## config.mk

```make
export PLATFORM = ihp-sg13g2
export DESIGN_NAME = decode_stage_flat
export DESIGN_NICKNAME = d
export VERILOG_FILES = /design/src/rtl/decode_stage_pkg.sv /design/src/rtl/decode_stage_if.sv /design/src/rtl/decode_stage_scoreboard.sv /design/src/rtl/decode_stage.sv /design/src/flat_wrapper.sv
export SDC_FILE = /design/constraint.sdc
export NUM_CORES = 1
export LEC_CHECK = 0
export ABC_CLOCK_PERIOD_IN_PS = 2200
export BUFFER_PORTS_ARGS = -buffer_cell sg13g2_buf_2
export CORE_MARGIN = 24
export CORE_UTILIZATION = 50
export CTS_CLUSTER_SIZE = 4
export DETAILED_ROUTE_END_ITERATION = 7
export PLACE_DENSITY = 0.89
export SLEW_MARGIN = 20
export SYNTH_ARGS = -nofsm -noshare
export SYNTH_HDL_FRONTEND = slang
export SYNTH_SLANG_ARGS = --single-unit
```

## constraint.sdc

```tcl
create_clock -name Clk -period 2.2 [get_ports Clk]
set_input_delay 0.22 -clock Clk [delete_from_list [all_inputs] [get_ports Clk]]
set_output_delay 0.22 -clock Clk [all_outputs]
set_load 0.02 [all_outputs]
```

## src/rtl/decode_stage_pkg.sv

```systemverilog
// decode_stage_pkg: opcode map, instruction field positions and operand-usage classification.
package decode_stage_pkg;
    typedef logic [3:0] regAddr_t;
    localparam logic [3:0] OP_NOP = 4'h0;
    localparam logic [3:0] OP_ALU_FIRST = 4'h1;
    localparam logic [3:0] OP_ALU_LAST = 4'h7;
    localparam logic [3:0] OP_LDI = 4'h8;
    localparam logic [3:0] OP_STORE = 4'h9;
    localparam int OPC_MSB = 15;
    localparam int OPC_LSB = 12;
    localparam int RD_MSB = 11;
    localparam int RD_LSB = 8;
    localparam int RS1_MSB = 7;
    localparam int RS1_LSB = 4;
    localparam int RS2_MSB = 3;
    localparam int RS2_LSB = 0;
    localparam int IMM_MSB = 7;
    localparam int IMM_LSB = 0;

    function automatic logic isAlu(input logic [3:0] op);
        return op >= OP_ALU_FIRST && op <= OP_ALU_LAST;
    endfunction

    function automatic logic usesRs1(input logic [3:0] op);
        return isAlu(op) || op == OP_STORE;
    endfunction

    function automatic logic usesRs2(input logic [3:0] op);
        return isAlu(op) || op == OP_STORE;
    endfunction

    function automatic logic writesRd(input logic [3:0] op);
        return isAlu(op) || op == OP_LDI;
    endfunction
endpackage

```

## src/rtl/decode_stage_if.sv

```systemverilog
// decode_stage_if: instruction in, regfile read, ID/EX out and writeback signals of the decode stage.
interface decode_stage_if;
    logic inValid;
    logic inReady;
    logic [15:0] instr;
    logic [3:0] read1;
    logic [3:0] read2;
    logic [15:0] dataRead1;
    logic [15:0] dataRead2;
    logic outValid;
    logic outReady;
    logic [3:0] outOpcode;
    logic [3:0] outWrite;
    logic outWriteEn;
    logic [15:0] outA;
    logic [15:0] outB;
    logic wbValid;
    logic [3:0] wbAddr;

    modport master (
        output inValid, instr, dataRead1, dataRead2, outReady, wbValid, wbAddr,
        input inReady, read1, read2, outValid, outOpcode, outWrite, outWriteEn, outA, outB
    );

    modport slave (
        input inValid, instr, dataRead1, dataRead2, outReady, wbValid, wbAddr,
        output inReady, read1, read2, outValid, outOpcode, outWrite, outWriteEn, outA, outB
    );
endinterface

```

## src/rtl/decode_stage_scoreboard.sv

```systemverilog
// decode_stage_scoreboard: one pending-write bit per register; a set beats a clear on the same index.
module decode_stage_scoreboard
    import decode_stage_pkg::*;
(
    input logic Clk,
    input logic Reset,
    input logic setEn,
    input regAddr_t setAddr,
    input logic clrEn,
    input regAddr_t clrAddr,
    input regAddr_t chk1Addr,
    input regAddr_t chk2Addr,
    input regAddr_t chkDAddr,
    output logic pend1,
    output logic pend2,
    output logic pendD
);
    logic [15:0] pending;
    logic [15:0] setMask;
    logic [15:0] clrMask;

    always_comb begin
        setMask = setEn ? 16'(1) << setAddr : '0;
        clrMask = clrEn ? 16'(1) << clrAddr : '0;
        pend1 = pending[chk1Addr];
        pend2 = pending[chk2Addr];
        pendD = pending[chkDAddr];
    end

    always_ff @(posedge Clk or posedge Reset) begin
        if (Reset) pending <= '0;
        else pending <= (pending & ~clrMask) | setMask;
    end
endmodule

```

## src/rtl/decode_stage.sv

```systemverilog
// decode_stage: IF/ID hold register checked against the pending-write scoreboard, issuing into a registered ID/EX slot.
module decode_stage
    import decode_stage_pkg::*;
(
    input logic Clk,
    input logic Reset,
    decode_stage_if.slave bus
);
    logic heldValid;
    logic [15:0] heldInstr;
    logic [3:0] opcode;
    regAddr_t rd;
    regAddr_t rs1;
    regAddr_t rs2;
    logic pend1;
    logic pend2;
    logic pendD;
    logic hazard;
    logic issue;

    always_comb begin
        opcode = heldInstr[OPC_MSB:OPC_LSB];
        rd = heldInstr[RD_MSB:RD_LSB];
        rs1 = heldInstr[RS1_MSB:RS1_LSB];
        rs2 = heldInstr[RS2_MSB:RS2_LSB];
        hazard = (usesRs1(opcode) && pend1) || (usesRs2(opcode) && pend2) || (writesRd(opcode) && pendD);
        issue = heldValid && !hazard && (!bus.outValid || bus.outReady);
        bus.inReady = !heldValid || issue;
        bus.read1 = rs1;
        bus.read2 = rs2;
    end

    decode_stage_scoreboard sb (
        .Clk(Clk),
        .Reset(Reset),
        .setEn(issue && writesRd(opcode)),
        .setAddr(rd),
        .clrEn(bus.wbValid),
        .clrAddr(bus.wbAddr),
        .chk1Addr(rs1),
        .chk2Addr(rs2),
        .chkDAddr(rd),
        .pend1(pend1),
        .pend2(pend2),
        .pendD(pendD)
    );

    always_ff @(posedge Clk or posedge Reset) begin
        if (Reset) begin
            heldValid <= 1'b0;
            heldInstr <= '0;
        end else if (bus.inValid && bus.inReady) begin
            heldValid <= 1'b1;
            heldInstr <= bus.instr;
        end else if (issue) begin
            heldValid <= 1'b0;
        end
    end

    // LDI carries its immediate in the rs1/rs2 field, so its operands bypass the regfile.
    always_ff @(posedge Clk or posedge Reset) begin
        if (Reset) begin
            bus.outValid <= 1'b0;
            bus.outOpcode <= '0;
            bus.outWrite <= '0;
            bus.outWriteEn <= 1'b0;
            bus.outA <= '0;
            bus.outB <= '0;
        end else if (issue) begin
            bus.outValid <= 1'b1;
            bus.outOpcode <= opcode;
            bus.outWrite <= rd;
            bus.outWriteEn <= writesRd(opcode);
            bus.outA <= (opcode == OP_LDI) ? '0 : bus.dataRead1;
            bus.outB <= (opcode == OP_LDI) ? {8'h00, heldInstr[IMM_MSB:IMM_LSB]} : bus.dataRead2;
        end else if (bus.outReady) begin
            bus.outValid <= 1'b0;
        end
    end
endmodule

```

## src/flat_wrapper.sv

```systemverilog
// flat-port wrapper written by rule: the top's interface ports become plain ports
module decode_stage_flat import decode_stage_pkg::*;
  (Clk, Reset, bus_inValid, bus_instr, bus_dataRead1, bus_dataRead2, bus_outReady, bus_wbValid, bus_wbAddr, bus_inReady, bus_read1, bus_read2, bus_outValid, bus_outOpcode, bus_outWrite, bus_outWriteEn, bus_outA, bus_outB);
  decode_stage_if bus_i ();
  input logic Clk;
  input logic Reset;
  input wire logic [$bits(bus_i.inValid)-1:0] bus_inValid;
  input wire logic [$bits(bus_i.instr)-1:0] bus_instr;
  input wire logic [$bits(bus_i.dataRead1)-1:0] bus_dataRead1;
  input wire logic [$bits(bus_i.dataRead2)-1:0] bus_dataRead2;
  input wire logic [$bits(bus_i.outReady)-1:0] bus_outReady;
  input wire logic [$bits(bus_i.wbValid)-1:0] bus_wbValid;
  input wire logic [$bits(bus_i.wbAddr)-1:0] bus_wbAddr;
  output wire logic [$bits(bus_i.inReady)-1:0] bus_inReady;
  output wire logic [$bits(bus_i.read1)-1:0] bus_read1;
  output wire logic [$bits(bus_i.read2)-1:0] bus_read2;
  output wire logic [$bits(bus_i.outValid)-1:0] bus_outValid;
  output wire logic [$bits(bus_i.outOpcode)-1:0] bus_outOpcode;
  output wire logic [$bits(bus_i.outWrite)-1:0] bus_outWrite;
  output wire logic [$bits(bus_i.outWriteEn)-1:0] bus_outWriteEn;
  output wire logic [$bits(bus_i.outA)-1:0] bus_outA;
  output wire logic [$bits(bus_i.outB)-1:0] bus_outB;
  assign bus_i.inValid = bus_inValid;
  assign bus_i.instr = bus_instr;
  assign bus_i.dataRead1 = bus_dataRead1;
  assign bus_i.dataRead2 = bus_dataRead2;
  assign bus_i.outReady = bus_outReady;
  assign bus_i.wbValid = bus_wbValid;
  assign bus_i.wbAddr = bus_wbAddr;
  assign bus_inReady = bus_i.inReady;
  assign bus_read1 = bus_i.read1;
  assign bus_read2 = bus_i.read2;
  assign bus_outValid = bus_i.outValid;
  assign bus_outOpcode = bus_i.outOpcode;
  assign bus_outWrite = bus_i.outWrite;
  assign bus_outWriteEn = bus_i.outWriteEn;
  assign bus_outA = bus_i.outA;
  assign bus_outB = bus_i.outB;
  decode_stage u_core (.Clk(Clk), .Reset(Reset), .bus(bus_i));
endmodule
```

==> results, run 1 <==
- The flow ran to the end, but the final reports show violations.
- The final reports fail on fanout limit.
- The die width is approximately 160 µm.
- The number of resized instances in the post-cts repair step is 0.
- The kind of cell with the highest combined delay along the critical path is buffers and inverters.
- The cell accounting for the most synthesized area is sg13g2_dfrbpq_1.
- In the final layout, the share of cells above drive strength 1 is between 20% and 30%.
- The smallest setup slack after layout is 0.2567 ns.
- The remaining max-slew budget at the tightest pin is a little under 90%.
- Entering global routing, the biggest net connects 17 pins.
- The effective utilization at floorplan is 52.27%.
- During I/O placement, the number of pins put on the boundary was roughly 110.
- CTS placed an instance of sg13g2_buf_4 at the clock tree root.
- STA classifies the critical path startpoint as a register.
- The post-synthesis area per instance is a little over 20 µm².
- In this run the tool buffered the top-level ports with 107 buffer cells.
- Clock-pin slew was measured on the worst setup and hold paths at around 0.03 ns.
- The worst reg-to-reg path cell count is 10.
- The pre-CTS setup slack is 0.2790 ns.
- Summing the areas of all xor and xnor instances in the mapped netlist gives less than 1% of the synthesized area.
- The count of H-tree levels built during CTS is 4.
- In this run the worst path has a maximum fanout of 8.
- The number of hold violations in the final report came to 0.
- For this block, the initial DRC count from the detailed router was approximately 160.
- The cell seen most often among critical-path stages is sg13g2_buf_1.
- The worst setup slack for register-to-register paths is ~0.26 ns.
- The mux share of post-synthesis cell area is 17.74%.
- In this run the deepest clock path goes through 2 buffers.
- The die covers between 0.02 and 0.03 mm².
- Across the placement rows, the number of tap cells is 0.
- The number of max-fanout violations in the final report is 1.
- The setup skew after layout is between 0.004 and 0.005 ns.
- The area share of the largest cell type after synthesis is about 56%.
- For this run, the number of Yosys warnings is 1.
- The clock net sink count is 75.
- The sum of buffers and inverters on the critical path is 4.
- The floorplan step defined a core boundary enclosing 0.01252 mm².
- The post-route fraction of the period consumed by the critical path is around nine tenths.
- The cell area that synthesis handed to floorplanning was roughly 0.0065 mm².
- The TritonCTS buffer count is 17.
- After technology mapping, the gate count stands at roughly 320.
- For this run the aggregate overflow at the end of global routing stands at 0.
- The logic depth of the worst setup path including buffers is 10.
- The critical register-to-register path startpoint is u_core.heldInstr[8]$_DFFE_PP0P_.
- The final RePlAce weighted congestion is approximately 0.55.
- The detailed router placed 2974 vias in this run.
- The initial antenna violation count is 0.
- After legalization and detailed placement, the total HPWL measured 12.08 mm.
- The synthesis-to-finish area growth is 20.98%.
- When the netlist entered floorplanning its net count stood at 380.
- The tool flagged a number of max-cap violations equal to 0.
- In this run the most critical hold path is launched from bus_dataRead1[7].
- By area the synthesized netlist is led by sg13g2_dfrbpq_1 (56%), sg13g2_mux2_1 (12%), sg13g2_o21ai_1 (9.0%).
- The remaining design rule violation count is 0.
- After layout, the minimum clock period comes to just under 2 ns.
- After detailed routing, the number of vias per cell comes to approximately 6.5.
- Summing the areas of all compound-gate instances in the mapped netlist gives 10.01% of the synthesized area.
- The number of slew-limit violations in the final report is 0.
- In this run the remaining antenna-violating nets after routing total 0.
- The maximum VDD drop is 11.50 mV.
- For this design the ratio of total power to cell area is about 870 mW/mm².
- The worst setup path is of the register to register kind.
- The worst setup path is captured at a register.
- STA puts the critical path data arrival time at around 2.2 ns.
- The critical path's slowest cell is sg13g2_a221oi_1.
- Data on the critical path is required at its endpoint by ~2.4 ns.
- In this run the critical register-to-register path is captured at u_core.bus.outA[4]$_DFFE_PP0P_.
- For this run, the top clock speed supported by timing is 0.5146 GHz.
- The first global-routing pass estimated between 20 and 25 mm of wire.
- After detailed routing, the average wire length per cell comes to 32.32 µm.
- Walking the worst path, the cells encountered are buf_1 -> nand2b_1 -> o21ai_1 -> a221oi_1 -> a221oi_1 -> nand3_1 -> buf_1 -> buf_1 -> buf_1 -> o21ai_1.
- The kind of path behind the tightest hold check is primary input to register.
- The first detailed-routing pass ran for 4 iterations.
- The layout has just under 600 filler cells.
- The number of setup violations in the final report is 0.
- The combined global-route utilization of all metal layers is 7.543%.
- The number of setup buffers added after CTS is 0.
- The post-synthesis simple-gate area fraction is between 10% and 20%.
- The sum of routed wire length over all layers is roughly 15 mm.
- After floorplanning, the core was divided into 29 placement rows.
- After routing the design area is 0.007920 mm².
- The clock tree from TritonCTS is built.
- 0 antenna diodes ended up in the layout.
- After synthesis, the netlist uses 24 different library cells.
- The slew at the pin with the worst max-slew slack is around 0.33 ns.
- The cts-stage hold buffer count is 0.
- For this run, the slowest stage of the critical path takes roughly 0.32 ns.
- The leakage component of the power is ~350 nW.
- The dominant combinational cell family by area after synthesis is multiplexers.
- Setup repair after global routing left no endpoint under its margin.
- Counting instances, the worst hold path has a depth of 3.
- After synthesis, flip-flops and latches occupy between 50% and 60% of the total area.
- The clock latency at the later pin of the worst-skew pair is approximately 0.34 ns.
- After detailed placement, the total cell area comes to around 0.0075 mm².
- The number of nets in the finished design is 512.
- In the final timing run, aggregate negative setup slack is 0 ns.
- The number of global-route vias before repair is between 3000 and 4000.
- The floorplan step set the die height to roughly 160 µm.
- The path with the worst hold slack has its endpoint at u_core.bus.outA[7]$_DFFE_PP0P_.
- The number of register bits inferred by synthesis is 75.
kinds of logic (layout without fill, tap and decap cells):
kind of cell | after synthesis | in the layout
flops | 75 | 75
simple gates | 92 | 92
buf+inv | 31 | 166
xor+xnor | 2 | 2
mux | 53 | 53
compound gates | 70 | 70
state kept, by name, indices dropped and copies added (netlist names):
register,count
u_core.bus.outValid,1
u_core.sb.pending,16
u_core.bus.outB,16
u_core.heldInstr,16
u_core.bus.outWriteEn,1
u_core.heldValid,1
u_core.bus.outOpcode,4
u_core.bus.outA,16
u_core.bus.outWrite,4
worst max-delay path by stage:
stage                                               start                        endpoint
after CTS                 u_core.heldInstr[2]$_DFFE_PP0P_  u_core.bus.outA[4]$_DFFE_PP0P_
after detailed placement  u_core.heldInstr[2]$_DFFE_PP0P_  u_core.bus.outA[2]$_DFFE_PP0P_
after global placement    u_core.heldInstr[2]$_DFFE_PP0P_  u_core.bus.outA[3]$_DFFE_PP0P_
final                     u_core.heldInstr[8]$_DFFE_PP0P_  u_core.bus.outA[4]$_DFFE_PP0P_
after floorplan                                     Reset  u_core.bus.outA[0]$_DFFE_PP0P_
after global routing      u_core.heldInstr[8]$_DFFE_PP0P_  u_core.bus.outA[4]$_DFFE_PP0P_
cell usage after synthesis, drive strengths merged:
library cell and n:
dfrbpq 75, o21ai 65, nand2 56, mux2 43, buf 27, mux4 10
nand2b 10, nand3 6, nor2b 6, nor2 5, inv 4, nand3b 4
a221oi 3, nor3 2, or2 2, a21o 1, a21oi 1, and3 1
xnor2 1, xor2 1
cell usage in the layout (no fill, tap or decap), drive strengths merged, types with 2 or more instances in the layout:
cell type,synthesis,final
nand3,6,6
buf,27,157
a221oi,3,3
nand2b,10,10
o21ai,65,65
nor2,5,5
mux4,10,10
nand2,56,56
inv,4,9
or2,2,2
nand3b,4,4
nor2b,6,6
mux2,43,43
nor3,2,2
dfrbpq,75,75
metrics by stage:
stage               util [%]  power, W  hold WS [ns]  std cells
floorplan                  -  0.005209        0.2874        323
global placement       59.90  0.005834        0.2711        436
detailed placement     59.90  0.005978        0.2759        436
CTS                    63.24  0.006903       0.04473        458
global route           63.24  0.007252       0.03908        458
finish                 63.24  0.006889       0.05391        458
final cells by class:
class	count	area (µm²)	area share [%]
Sequential cell	75	3674	46.39
Multi-Input combinational cell	217	2595	32.76
Timing Repair Buffer	140	1210	15.28
Clock buffer	17	391.9	4.948
Clock inverter	5	27.22	0.3436
Inverter	4	21.77	0.2749
worst register-to-register path: cells and delay by family (launching register included):
| family | cells | stage delay, ns |
|---|---|---|
| AOI/OAI and AO/OA | 4 | 0.62 |
| buffers and inverters | 4 | 0.63 |
| DFF | 1 | 0.24 |
| and+or+nand+nor | 2 | 0.34 |
where the power goes:
part | internal (W) | switching [W]
logic | 0.00134 | 0.00141
clock network | 0.000555 | 0.000355
registers | 0.00285 | 0.000386
total | 0.00474 | 0.00215
per-layer routing:
layer	routed length, µm	up-vias	track usage (%)
Metal1	-	1463	-
Metal2	7780	1386	19.21
Metal3	6242	119	11.29
Metal4	732	6	0.6357
Metal5	48	-	0
(Power assumes the default switching activity.)
==> run 2: changes to the inputs <==
- ABC_CLOCK_PERIOD_IN_PS: 2200 -> 1550
- CORE_UTILIZATION: 50 -> 48
- RECOVER_POWER: unset -> 50
- clock period: 2.2 -> 1.55 ns (I/O delays scaled with it)
==> results, run 2 (synthesis gave the netlist of run 1 again) <==
- The number of hold violations in the final report was 0.
- The library cells used most frequently in the layout, excluding fill and tap cells, are sg13g2_buf_2 (111), sg13g2_dfrbpq_1 (71), sg13g2_o21ai_1 (65).
- Routability-driven placement finished with a final weighted congestion of between 0.5 and 0.6.
- Once layout is done, the placed cells without fillers occupy a little over 0.009 mm².
- In this run the clock root is driven by a sg13g2_buf_4.
- The initial antenna violation count is 0.
- Setup repair after global routing could not meet its margin everywhere.
- The worst setup slack for register-to-register paths is -0.14 ns.
- The number of max-cap violations is 0.
- Of all nets on the critical path, the largest fanout is 7.
- 0 antenna diodes ended up in the layout.
- The setup skew after layout is between 0.004 and 0.005 ns.
- After routing, the total negative slack on setup checks comes to -5.720 ns.
- The utilization after layout is between 60% and 70%.
- The smallest setup slack after layout is -0.1412 ns.
- In this run the remaining antenna-violating nets after routing total 0.
- For this design the top-level I/O count stands at roughly 110.
- The remaining design rule violation count is 0.
- The element type at the critical path end is a register.
- The first-pass GRT wire length is 23.57 mm.
- The worst-case IR drop observed on VDD is approximately 14 mV.
- The die is 164.8 µm wide.
- The count of fill cells added during filler insertion is 540.
- The data arrival at the endpoint of the critical path is about 1.9 ns.
- The checks that failed: fanout limit, setup timing.
- The critical register-to-register path startpoint is u_core.heldInstr[14]$_DFFE_PP0P_.
- Clock tree synthesis inserted a total of 17 buffers.
- The wire-length estimate of the detail-placed layout is between 10 and 15 mm.
- The total grt overflow is 0.
- The clock tree from TritonCTS is built.
- The worst setup path is of the register to register kind.
- The flow ran to the end, but the final reports show violations.
- The net count of the finished layout is between 500 and 600.
- The number of vias per cell is slightly above 6.
- The count of H-tree levels built during CTS is 4.
- The worst hold-check slack is 0.01184 ns.
- The design draws 0.01155 W.
- The number of max-fanout violations in the final report was 1.
- In the final routing, the length of wire on Metal2 measures between 8 and 9 mm.
- The library cell used most frequently in the layout, excluding fill and tap cells, is sg13g2_buf_2.
- The required time at the worst-slack endpoint is roughly 1.8 ns.
- The number of setup violations in the final report is 74.
- During placement, the flow inserted port buffers numbering roughly 110.
- Clock-pin slew was measured on the worst setup and hold paths at around 0.030 ns.
- Detailed routing placed a total of ~7 mm of wire on Metal3.
- The die is ~160 µm tall.
- The kind of start point of the critical path is a register.
- The die area is between 0.02 and 0.03 mm².
- For this floorplan the total number of well-tap instances is 0.
- The routed layout has approximately 3200 vias.
- The number of slew-limit violations in the final report was 0.
- The leakage component of the power is around 350 nW.
- The area of placed instances is between 0.007 and 0.008 mm².
- The worst reg-to-reg path cell count is 10.
- The number of global-route vias before repair is 3219.
- For this configuration, the core starts out at a cell density of between 40% and 50%.
- The destination of the worst hold path is u_core.heldValid$_DFFE_PP0P_.
- The worst hold path begins at bus_inValid.
- The maximum frequency from static timing analysis is roughly 0.6 GHz.
- The destination of the worst register-to-register timing path is u_core.heldInstr[2]$_DFFE_PP0P_.
- Headroom to the max-slew limit came out at roughly nine tenths.
- The sum of routed wire length over all layers is approximately 16 mm.
- The placeable core region is 0.01323 mm².
- Global routing used around 8.0% of the available tracks.
- Wire segments on Metal4 add up to between 600 and 700 µm in the final route.
- The kind of path behind the tightest hold check is primary input to register.
- Dividing the detail-routed wire length by the instance count gives between 30 and 40 µm.
- The clock net sink count is 75.
- The post-route netlist has a little under a third of its cells at a drive strength greater than 1.
- Entering global routing, the biggest net connects 17 pins.
- Clock latency on the worst-skew pair, taken at its later pin, is around 0.33 ns.
- The post-route fraction of the period consumed by the critical path is 109.1%.
- The power density over the cells is roughly 1300 mW/mm².
- The maximum clock path buffer count is 2.
- The synthesis-to-finish area growth is 39.38%.
- The number of cells traversed by the worst hold path is 3.
- The pre-antenna-repair detailed-routing pass consisted of 4 iterations.
- The placement row count is 30.
- The number of design-rule violations left by the first detailed-router iteration is 221.
- For the pin with the worst max-slew slack, the measured transition is 0.2499 ns.
- The worst path in the final design needs a cycle of ~1.7 ns, including I/O delays and setup.
==> run 2: repair_timing <==
action | 4_1_cts | 5_1_grt
pin swaps | 19 | 16
gates resized for setup | 37 | 15
hold endpoints to repair | 16 | 9
setup buffers | 8 | 4
hold buffers | 16 | 9
endpoints found under the setup margin | 71 | 75
==> run 2: where the power goes <==
| part | switching (W) | internal [W] |
|---|---|---|
| Sequential | 0.000489 | 0.00404 |
| Clock | 0.000498 | 0.000786 |
| Combinational | 0.00245 | 0.00329 |
| Total | 0.00344 | 0.00811 |
==> run 2: worst max path at each step <==
stage,startpoint,to,cells past startpoint
6_report,u_core.heldInstr[14]$_DFFE_PP0P_,u_core.heldInstr[2]$_DFFE_PP0P_,10
2_1_floorplan,u_core.heldInstr[13]$_DFFE_PP0P_,u_core.heldInstr[1]$_DFFE_PP0P_,9
4_1_cts,u_core.heldInstr[2]$_DFFE_PP0P_,bus_inReady,7
3_3_place_gp,u_core.heldInstr[8]$_DFFE_PP0P_,u_core.heldInstr[2]$_DFFE_PP0P_,9
3_5_place_dp,u_core.heldInstr[8]$_DFFE_PP0P_,u_core.bus.outB[9]$_DFFE_PP0P_,10
5_1_grt,u_core.heldInstr[14]$_DFFE_PP0P_,bus_inReady,7
==> run 2: through the flow <==
stage | instances | setup WS, ns
after floorplan | 323 | 0.03307
after global placement | 464 | -0.007419
after detailed placement | 465 | -0.1407
after CTS | 511 | -0.1046
after global routing | 524 | -0.2252
final | 524 | -0.1412
==> run 2: final cells by class <==
class / count / area, µm² / share of cell area [%]
flip-flops and latches: 75 / 3681 / 40.35
multi-input cells: 217 / 2629 / 28.81
repair buffers: 206 / 2373 / 26.01
clock buffers: 17 / 391.9 / 4.295
clock inverters: 5 / 27.22 / 0.2983
inverters: 4 / 21.77 / 0.2386
==> run 2: layer usage <==
metal / part of all wire (%) / GRT usage, % / up-vias
Metal5: 0 / 0 / -
Metal1: - / - / 1597
Metal2: 53 / 20.85 / 1511
Metal3: 43 / 11.97 / 100
Metal4: 3.9 / 0.08436 / 0
==> run 2: worst max-delay path: stages (launching register included) <==
cell and delay, ns:
sg13g2_dfrbpq_2 0.19, sg13g2_nor3_2 0.13, sg13g2_xor2_1 0.20, sg13g2_nor3_2 0.06, sg13g2_a221oi_1 0.22, sg13g2_buf_2 0.15, sg13g2_buf_1 0.07, sg13g2_nand3_1 0.07
sg13g2_o21ai_1 0.10, sg13g2_buf_4 0.19, sg13g2_mux2_1 0.19
